$ cat src/rtl/serial_pkg.sv
// serial_pkg: definitions shared by the serial transmitter and a future receiver.
// Holds the line-state encoding and the helpers that size counters and frames.
// Has no logic of its own, so it adds no latency and applies no backpressure.
package serial_pkg;

  // Line states for one UART-style frame: idle-high, start, data, stop
  typedef enum logic [1:0] {
    ST_IDLE  = 2'd0,
    ST_START = 2'd1,
    ST_DATA  = 2'd2,
    ST_STOP  = 2'd3
  } serial_state_e;

  // Width of a counter that must hold the values 0..n-1; never narrower than one bit
  function automatic int cnt_width(input int n);
    return (n <= 1) ? 1 : $clog2(n);
  endfunction

  // Clock cycles spent in the stop period of one frame
  function automatic int stop_cycles(input int clks_per_bit, input int stop_bits);
    return clks_per_bit * stop_bits;
  endfunction

  // Clock cycles for a whole frame: start bit, data bits, stop bits
  function automatic int frame_cycles(input int width, input int clks_per_bit,
                                      input int stop_bits);
    return (1 + width + stop_bits) * clks_per_bit;
  endfunction

endpackage

$ cat src/rtl/serial_baud_gen.sv
// serial_baud_gen: bit-period counter; o_tick marks the last cycle of each serial bit.
// Tick is combinational from the count, so it is high in the final cycle of a bit.
// No backpressure; i_clr restarts the bit period from zero on the next edge.
module serial_baud_gen
  import serial_pkg::*;
#(
  parameter int CLKS_PER_BIT = 2
) (
  input  logic clk,
  input  logic rst,
  input  logic i_clr,
  output logic o_tick
);

  localparam int CW = cnt_width(CLKS_PER_BIT);
  localparam logic [CW-1:0] LAST = CW'(CLKS_PER_BIT - 1);

  logic [CW-1:0] r_cnt;
  logic          w_last;

  assign w_last = (r_cnt == LAST);
  assign o_tick = w_last;

  // Count 0..CLKS_PER_BIT-1, wrapping on the tick and restarting on clear
  always_ff @(posedge clk or posedge rst) begin
    if (rst) begin
      r_cnt <= '0;
    end else if (i_clr || w_last) begin
      r_cnt <= '0;
    end else begin
      r_cnt <= r_cnt + 1'b1;
    end
  end

endmodule

$ cat src/rtl/serial_tx.sv
// serial_tx: byte-serial transmitter, 1 start bit, WIDTH data bits LSB first, STOP_BITS stop.
// Accept at edge N -> START at N+1 -> tx low from N+2; frames run back to back when queued.
// One-entry holding register: ready drops after an accept and rises when the byte is loaded.
module serial_tx
  import serial_pkg::*;
#(
  parameter int WIDTH        = 8,
  parameter int CLKS_PER_BIT = 2,
  parameter int STOP_BITS    = 1
) (
  input  logic             clk,
  input  logic             rst,
  input  logic [WIDTH-1:0] data_in,
  input  logic             valid,
  output logic             ready,
  output logic             tx,
  output logic             busy
);

  localparam int BCW      = cnt_width(WIDTH);
  localparam int STOP_LEN = stop_cycles(CLKS_PER_BIT, STOP_BITS);
  localparam int SCW      = cnt_width(STOP_LEN);

  localparam logic [BCW-1:0] BIT_LAST  = BCW'(WIDTH - 1);
  localparam logic [SCW-1:0] STOP_LAST = SCW'(STOP_LEN - 1);

  serial_state_e    r_state;
  logic [WIDTH-1:0] r_hold;
  logic             r_full;
  logic             r_ready;
  logic [WIDTH-1:0] r_shift;
  logic [BCW-1:0]   r_bit_cnt;
  logic [SCW-1:0]   r_stop_cnt;
  logic             r_tx;

  logic w_tick;
  logic w_accept;
  logic w_last_bit;
  logic w_stop_end;
  logic w_load;
  logic w_enter;
  logic w_baud_clr;

  // Handshake: the byte is taken only on an edge where the holding register is empty
  assign w_accept   = valid && r_ready;
  assign w_last_bit = (r_bit_cnt == BIT_LAST);
  assign w_stop_end = (r_state == ST_STOP) && (r_stop_cnt == STOP_LAST);

  // Moving the held byte into the shift register happens from IDLE, or straight
  // out of the stop period so queued frames follow with no idle gap
  assign w_load = r_full && ((r_state == ST_IDLE) || w_stop_end);

  // Every state entry restarts the bit period; IDLE keeps the counter parked at 0
  assign w_enter = w_load
                || ((r_state == ST_START) && w_tick)
                || ((r_state == ST_DATA) && w_tick && w_last_bit)
                || w_stop_end;
  assign w_baud_clr = w_enter || (r_state == ST_IDLE);

  serial_baud_gen #(
    .CLKS_PER_BIT (CLKS_PER_BIT)
  ) u_baud (
    .clk    (clk),
    .rst    (rst),
    .i_clr  (w_baud_clr),
    .o_tick (w_tick)
  );

  // Holding register: an accept wins over a load so the new byte stays queued
  always_ff @(posedge clk or posedge rst) begin
    if (rst) begin
      r_hold  <= '0;
      r_full  <= 1'b0;
      r_ready <= 1'b1;
    end else if (w_accept) begin
      r_hold  <= data_in;
      r_full  <= 1'b1;
      r_ready <= 1'b0;
    end else if (w_load) begin
      r_full  <= 1'b0;
      r_ready <= 1'b1;
    end
  end

  // Frame sequencer; tx is registered from the state held during the current cycle
  always_ff @(posedge clk or posedge rst) begin
    if (rst) begin
      r_state    <= ST_IDLE;
      r_shift    <= '0;
      r_bit_cnt  <= '0;
      r_stop_cnt <= '0;
      r_tx       <= 1'b1;
    end else begin
      case (r_state)
        ST_IDLE: begin
          r_tx <= 1'b1;
          if (r_full) begin
            r_shift <= r_hold;
            r_state <= ST_START;
          end
        end
        ST_START: begin
          r_tx <= 1'b0;
          if (w_tick) begin
            r_bit_cnt <= '0;
            r_state   <= ST_DATA;
          end
        end
        ST_DATA: begin
          r_tx <= r_shift[0];
          if (w_tick) begin
            r_shift <= r_shift >> 1;
            if (w_last_bit) begin
              r_stop_cnt <= '0;
              r_state    <= ST_STOP;
            end else begin
              r_bit_cnt <= r_bit_cnt + 1'b1;
            end
          end
        end
        ST_STOP: begin
          r_tx <= 1'b1;
          if (w_stop_end) begin
            if (r_full) begin
              r_shift <= r_hold;
              r_state <= ST_START;
            end else begin
              r_state <= ST_IDLE;
            end
          end else begin
            r_stop_cnt <= r_stop_cnt + 1'b1;
          end
        end
        default: begin
          r_tx    <= 1'b1;
          r_state <= ST_IDLE;
        end
      endcase
    end
  end

  assign ready = r_ready;
  assign tx    = r_tx;
  assign busy  = (r_state != ST_IDLE) || r_full;

endmodule

$ cat config.mk
export PLATFORM = ihp-sg13g2
export DESIGN_NAME = serial_tx
export DESIGN_NICKNAME = d
export VERILOG_FILES = /design/src/rtl/serial_pkg.sv /design/src/rtl/serial_baud_gen.sv /design/src/rtl/serial_tx.sv
export SDC_FILE = /design/constraint.sdc
export NUM_CORES = 1
export LEC_CHECK = 0
export ABC_AREA = 0
export BUFFER_PORTS_ARGS = -buffer_cell sg13g2_buf_2
export CAP_MARGIN = 20
export CELL_PAD_IN_SITES_DETAIL_PLACEMENT = 0
export CELL_PAD_IN_SITES_GLOBAL_PLACEMENT = 1
export CORE_MARGIN = 17
export CORE_UTILIZATION = 42
export DETAILED_ROUTE_END_ITERATION = 7
export PLACE_DENSITY = 0.81
export SYNTH_ARGS = -nofsm -noshare
export SYNTH_HDL_FRONTEND = slang
export SYNTH_SLANG_ARGS = --single-unit
$ cat constraint.sdc
create_clock -name clk -period 1 [get_ports clk]
set_input_delay 0.1 -clock clk [delete_from_list [all_inputs] [get_ports clk]]
set_output_delay 0.1 -clock clk [all_outputs]
set_load 0.005 [all_outputs]
==> flow_metrics.tcl, run 1 <==
set metrics [dict create \
    synthFlopType "dfrbpq_1" \
    fillers 289 \
    yosysSeqAreaShare 0.583 \
    critical_path.max_stage_delay_ps 260 \
    syn_inst 99 \
    cts_tree "built" \
    whs_path_depth 2 \
    start_util 0.449 \
    first_global_vias 818 \
    report.final.slew_viol_count 0 \
    clock_power_share 0.107 \
    finClkSkew_ps 5.30 \
    timing.final.crit_period_ps 925 \
    syn_area_per_cell_um2 22.1 \
    grt_pass1_wl_um 4910 \
    fanout_violations 0 \
    insertedDiodeCount 0 \
    maxSlewHeadroom 0.907 \
    clkSinkCount 26 \
    worstPathArrival_ps 1000 \
    cp-start-kind "flop" \
    path_cells "and3_2, a22oi_1, buf_4, mux2_1" \
    yosys.area.top_type "dfrbpq_1" \
    p_seq_frac 0.601 \
    crit_required_ps 1080 \
    powerDensity_nw_per_um2 1610 \
    first_iter_violations 46 \
    io_pins 14 \
    cts_buffer_depth 2 \
    syn_area_um2 2180 \
    metal2_length_um 1750 \
    worst-path-stages 4 \
    synth-seq-cells 26 \
    sw_frac_of_total 0.223 \
    rows 18 \
    hold_violations 0 \
    die_x_um 106 \
    setup_tns_ps 0 \
    portBuffers 13 \
    synthTopCellsByArea "dfrbpq_1 (58%), mux2_1 (20%), buf_8 (3.2%)" \
    cts_buffers 5 \
    ir_drop_uv 9950 \
    insertion_delay_ps 200 \
    syn_to_final_growth_pct 9.47 \
    end_kind "flop" \
    antenna_found_initial 0 \
    seq_area_um2 1280 \
    worstPathMaxFanout 8 \
    ant_nets 0 \
    path_buf_inv 1 \
    critPathTopFamily "flip-flops" \
    die_h_um 106 \
    comb_power_share 0.292 \
    multi_input_area_um2 786 \
    highest_layer "Metal5" \
    p_int_w 0.00299 \
    drt-vias-per-instance 5.96 \
    grt_setup_unrepaired "no" \
    vias 739 \
    die-area_um2 11300 \
    nWellTaps 0 \
    critPathKind "flop to flop" \
    p_sw_w 0.000859 \
    grt.overflow.total 0 \
    core_um2 4870 \
    max_cap_violations 0 \
    htree_levels 2 \
    layout.cells.non_filler 124 \
    first_pass_iters 4 \
    wire_per_inst_um 23.7 \
    status "finished, final reports clean" \
    drc_errors 0 \
    nets 135 \
    grt_usage 0.0414 \
    place_congestion 0.469 \
    clkTransAtPathRegs_ps 50 \
    root_buffer "buf_4" \
    dp_cells 117 \
    grt_max_degree 9 \
    synthTopCellsByCount "dfrbpq_1 (26), mux2_1 (24), inv_1 (7), nand2_1 (6), nor2_1 (6)" \
    r2r_cells 4 \
    cts_hold_buf 0 \
    post-dp-hpwl_um 2270 \
    synth.distinct_cells 20 \
    worstHoldPathType "input port to flop" \
    synthMostInstantiatedCell "dfrbpq_1" \
    regToRegSetupSlack_ps 70 \
    synthDominantCellAreaShare 0.583 \
    yosysWarningCount 1 \
    wl_metal3_um 1180 \
    fmax_mhz 1080 \
    critical-path-slowest-cell "dfrbpq_1" \
    post-route-period-util 0.925 \
    metal4_length_um 8 \
    setup_violations 0 \
    layout-drive-gt1-share 0.202 \
    worstMarginPinSlew_ps 233 \
    drt_wl_total_um 2940 \
    p_leak_nw 165 \
    synth_nets 110 \
]
-- worst paths after layout --
path / startpoint / end
setup / recovery: r_state[0] / r_shift[3]
hold / removal: data_in[3] / r_hold[3]
setup reg to reg: r_state[0] / r_shift[3]
hold reg to reg: r_shift[0] / tx
max in group asynchronous: rst / r_hold[1]
min in group asynchronous: rst / ready
-- logic make-up (layout without fill, tap and decap cells) --
kind of cell,count (synthesis),count (layout),synth area share
mux,24,24,0.199
flops,26,26,0.583
compound gates,16,16,0.0780
buf+inv,12,37,0.0573
simple gates,21,21,0.0822
-- routing by layer --
layer | global-route usage | vias to the layer above
Metal3 | 0.0607 | 4
Metal2 | 0.111 | 318
Metal5 | 0 | -
Metal4 | 0 | 2
Metal1 | - | 415
-- flip-flops by register name, summed over array words and instances (netlist names) --
name	cells
r_hold	8
r_shift	8
r_bit_cnt	3
r_state	2
r_full	1
r_stop_cnt	1
ready	1
tx	1
u_baud.o_tick	1
-- power groups by stage --
stage	logic [W]	registers (W)	clock network, W
2_1_floorplan	0.00105	0.00223	0
3_3_place_gp	0.00110	0.00232	0
3_5_place_dp	0.00114	0.00233	0
4_1_cts	0.00114	0.00232	0.000420
5_1_grt	0.00125	0.00236	0.000468
6_report	0.00113	0.00231	0.000412
-- per-stage QoR --
stage                util  cell area, um^2  power (W)  setup WS (ps)  hold WS, ps
floorplan               -             2180    0.00329           92.9          229
global placement    0.474             2310    0.00342           70.4          276
detailed placement  0.474             2310    0.00347           48.6          283
CTS                 0.491             2390    0.00387           31.8         87.6
global route        0.491             2390    0.00408           13.2         82.1
finish              0.491             2390    0.00385           74.7         92.4
-- area by class of cell --
type,instances,share of cell area
Sequential cell,26,0.533
Multi-Input combinational cell,61,0.329
Timing Repair Buffer,23,0.0873
Clock buffer,5,0.0303
Inverter,7,0.0159
Clock inverter,2,0.00455
-- worst reg2reg max path, stage by stage, from the launching register on --
cell and delay (ps):
dfrbpq_1 260, and3_2 200, a22oi_1 80, buf_4 120, mux2_1 140
-- cells in the final DEF (no fill, tap or decap), drive strengths merged --
cell type / n
nand2b: 3
dfrbpq: 26
buf: 28
and4: 1
a221oi: 2
and2: 1
inv: 9
nor3: 1
and3: 1
nand2: 6
a21o: 3
o21ai: 4
a22oi: 2
mux2: 24
nor2b: 1
nand3: 1
a21oi: 5
nor2: 6
-- timing repair --
| item | CTS | global route |
|---|---|---|
| resized for setup | 0 | 1 |
| setup buffers | 0 | 0 |
| hold endpoints to repair | 0 | 0 |
| setup endpoints to repair | 0 | 8 |
No activity file was read; power rests on OpenSTA's default activity.
==> run 2, diff against run 1 <==
--- a/config.mk
+++ b/config.mk
@@ -11,9 +11,10 @@
 export CELL_PAD_IN_SITES_DETAIL_PLACEMENT = 0
 export CELL_PAD_IN_SITES_GLOBAL_PLACEMENT = 1
 export CORE_MARGIN = 17
-export CORE_UTILIZATION = 42
+export CORE_UTILIZATION = 47
 export DETAILED_ROUTE_END_ITERATION = 7
-export PLACE_DENSITY = 0.81
+export PLACE_DENSITY = 0.88
+export RECOVER_POWER = 25
 export SYNTH_ARGS = -nofsm -noshare
 export SYNTH_HDL_FRONTEND = slang
 export SYNTH_SLANG_ARGS = --single-unit
==> flow_metrics.tcl, run 2 (synthesis results as in run 1) <==
set metrics [dict create \
    status "finished, final reports clean" \
    insertion_delay_ps 210 \
    fanout_violations 0 \
    setup_tns_ps 0 \
    critical_path.max_stage_delay_ps 220 \
    metal4_length_um 45 \
    clkSinkCount 26 \
    cts_hold_buf 0 \
    drt-vias-per-instance 5.92 \
    total_power_w 0.00378 \
    reg.largest.list "r_hold x8, r_shift x8, r_bit_cnt x3" \
    worstPathMaxFanout 8 \
    first_pass_iters 4 \
    vias 728 \
    worstHoldPathType "input port to flop" \
    die_x_um 102 \
    critical-path-slowest-cell "dfrbpq_2" \
    max_cap_violations 0 \
    finClkSkew_ps 9.05 \
    first_iter_violations 43 \
    crit_required_ps 1110 \
    drc_errors 0 \
    die-area_um2 10400 \
    rows 17 \
    wl_metal3_um 1190 \
    hold_violations 0 \
    drt_wl_total_um 2800 \
    htree_levels 2 \
    core_um2 4350 \
    cts_buffers 5 \
    portBuffers 13 \
    io_pins 14 \
    timing.final.crit_period_ps 923 \
    setup_violations 0 \
    maxSlewHeadroom 0.911 \
    first_global_vias 828 \
    powerDensity_nw_per_um2 1600 \
    crit_path_frequent_cell "mux2_1" \
    grt_pass1_wl_um 4910 \
    antenna_found_initial 0 \
    final_cell_mix "mux2_1 (24), dfrbpq_1 (24), buf_2 (20), inv_1 (9), nand2_1 (6)" \
    end_kind "flop" \
    critPathKind "flop to flop" \
    fmax_mhz 1080 \
    metal2_length_um 1570 \
    cp-start-kind "flop" \
    layout.cells.non_filler 123 \
    post-route-period-util 0.923 \
    die_h_um 102 \
    grt.overflow.total 0 \
    p_leak_nw 136 \
    nets 134 \
    ant_nets 0 \
    root_buffer "buf_2" \
    grt_usage 0.0436 \
    syn_to_final_growth_pct 8.55 \
    grt_setup_unrepaired "no" \
    place_congestion 0.470 \
    post-dp-hpwl_um 2180 \
    start_util 0.502 \
    layout-drive-gt1-share 0.220 \
    worstPathArrival_ps 1030 \
    dp_cells 116 \
    insertedDiodeCount 0 \
    cts_tree "built" \
    clkTransAtPathRegs_ps 80 \
    fin_ws_ps 76.9 \
    nWellTaps 0 \
    dp_slack_ps 76.4 \
    ir_drop_uv 9410 \
    report.final.slew_viol_count 0 \
    path_cells "buf_2, nand2b_1, buf_4, mux2_1, mux2_1" \
    worstMarginPinSlew_ps 222 \
    wire_per_inst_um 22.7 \
    cts_buffer_depth 2 \
    cts_setup_buffers 0 \
    grt_max_degree 9 \
]
run 2: cell types whose count changed in the layout (fill, tap and decap cells not counted), sizes merged:
cell	delta
buf	-1
run 2: what timing repair did:
item / in CTS / in global routing
setup endpoints to repair: 1 / 8
hold endpoints to repair: 0 / 0
cloned: 0 / 0
gates resized for setup: 1 / 2
run 2: routing by layer:
layer / track usage / vias to the layer above / part of all wire
Metal3: 0.0675 / 8 / 0.42
Metal4: 0 / 0 / 0.016
Metal5: 0 / - / 0
Metal1: - / 410 / -
Metal2: 0.113 / 310 / 0.56
run 2: area by class of cell:
type,instances,area (um^2)
clock buffers,5,45.4
repair buffers,22,210
fillers,239,1980
multi-input cells,61,789
flip-flops and latches,26,1280
inverters,7,38.1
clock inverters,2,10.9
run 2: worst paths after layout:
check,from,end,slack [ps],cells after the start
setup / recovery,r_state[1],r_shift[5],80,5
hold / removal,data_in[4],r_hold[4],80,2
setup reg to reg,r_state[1],r_shift[5],80,5
hold reg to reg,r_shift[0],tx,290,1
max in group asynchronous,rst,r_bit_cnt[2],510,3
min in group asynchronous,rst,r_hold[0],200,2
run 2: power breakdown:
| group | internal [W] | switching (W) | total, W |
|---|---|---|---|
| logic | 0.000742 | 0.000428 | 0.00117 |
| clock network | 0.000107 | 0.000210 | 0.000316 |
| registers | 0.00208 | 0.000218 | 0.00230 |
| total | 0.00293 | 0.000856 | 0.00378 |
run 2: per-stage QoR:
stage | instance area (um^2) | hold slack (ps) | utilization
after floorplan | 2180 | 229 | -
after global placement | 2310 | 280 | 0.531
after detailed placement | 2310 | 280 | 0.531
after CTS | 2370 | 72.4 | 0.545
after global routing | 2370 | 52.2 | 0.545
final | 2370 | 75.6 | 0.545
run 2: worst max-delay path, delay by kind of cell, from the launching register on:
| kind | cells | cell delay [ps] |
|---|---|---|
| buffers and inverters | 2 | 240 |
| muxes | 2 | 300 |
| DFF | 1 | 220 |
| and+or+nand+nor | 1 | 60 |
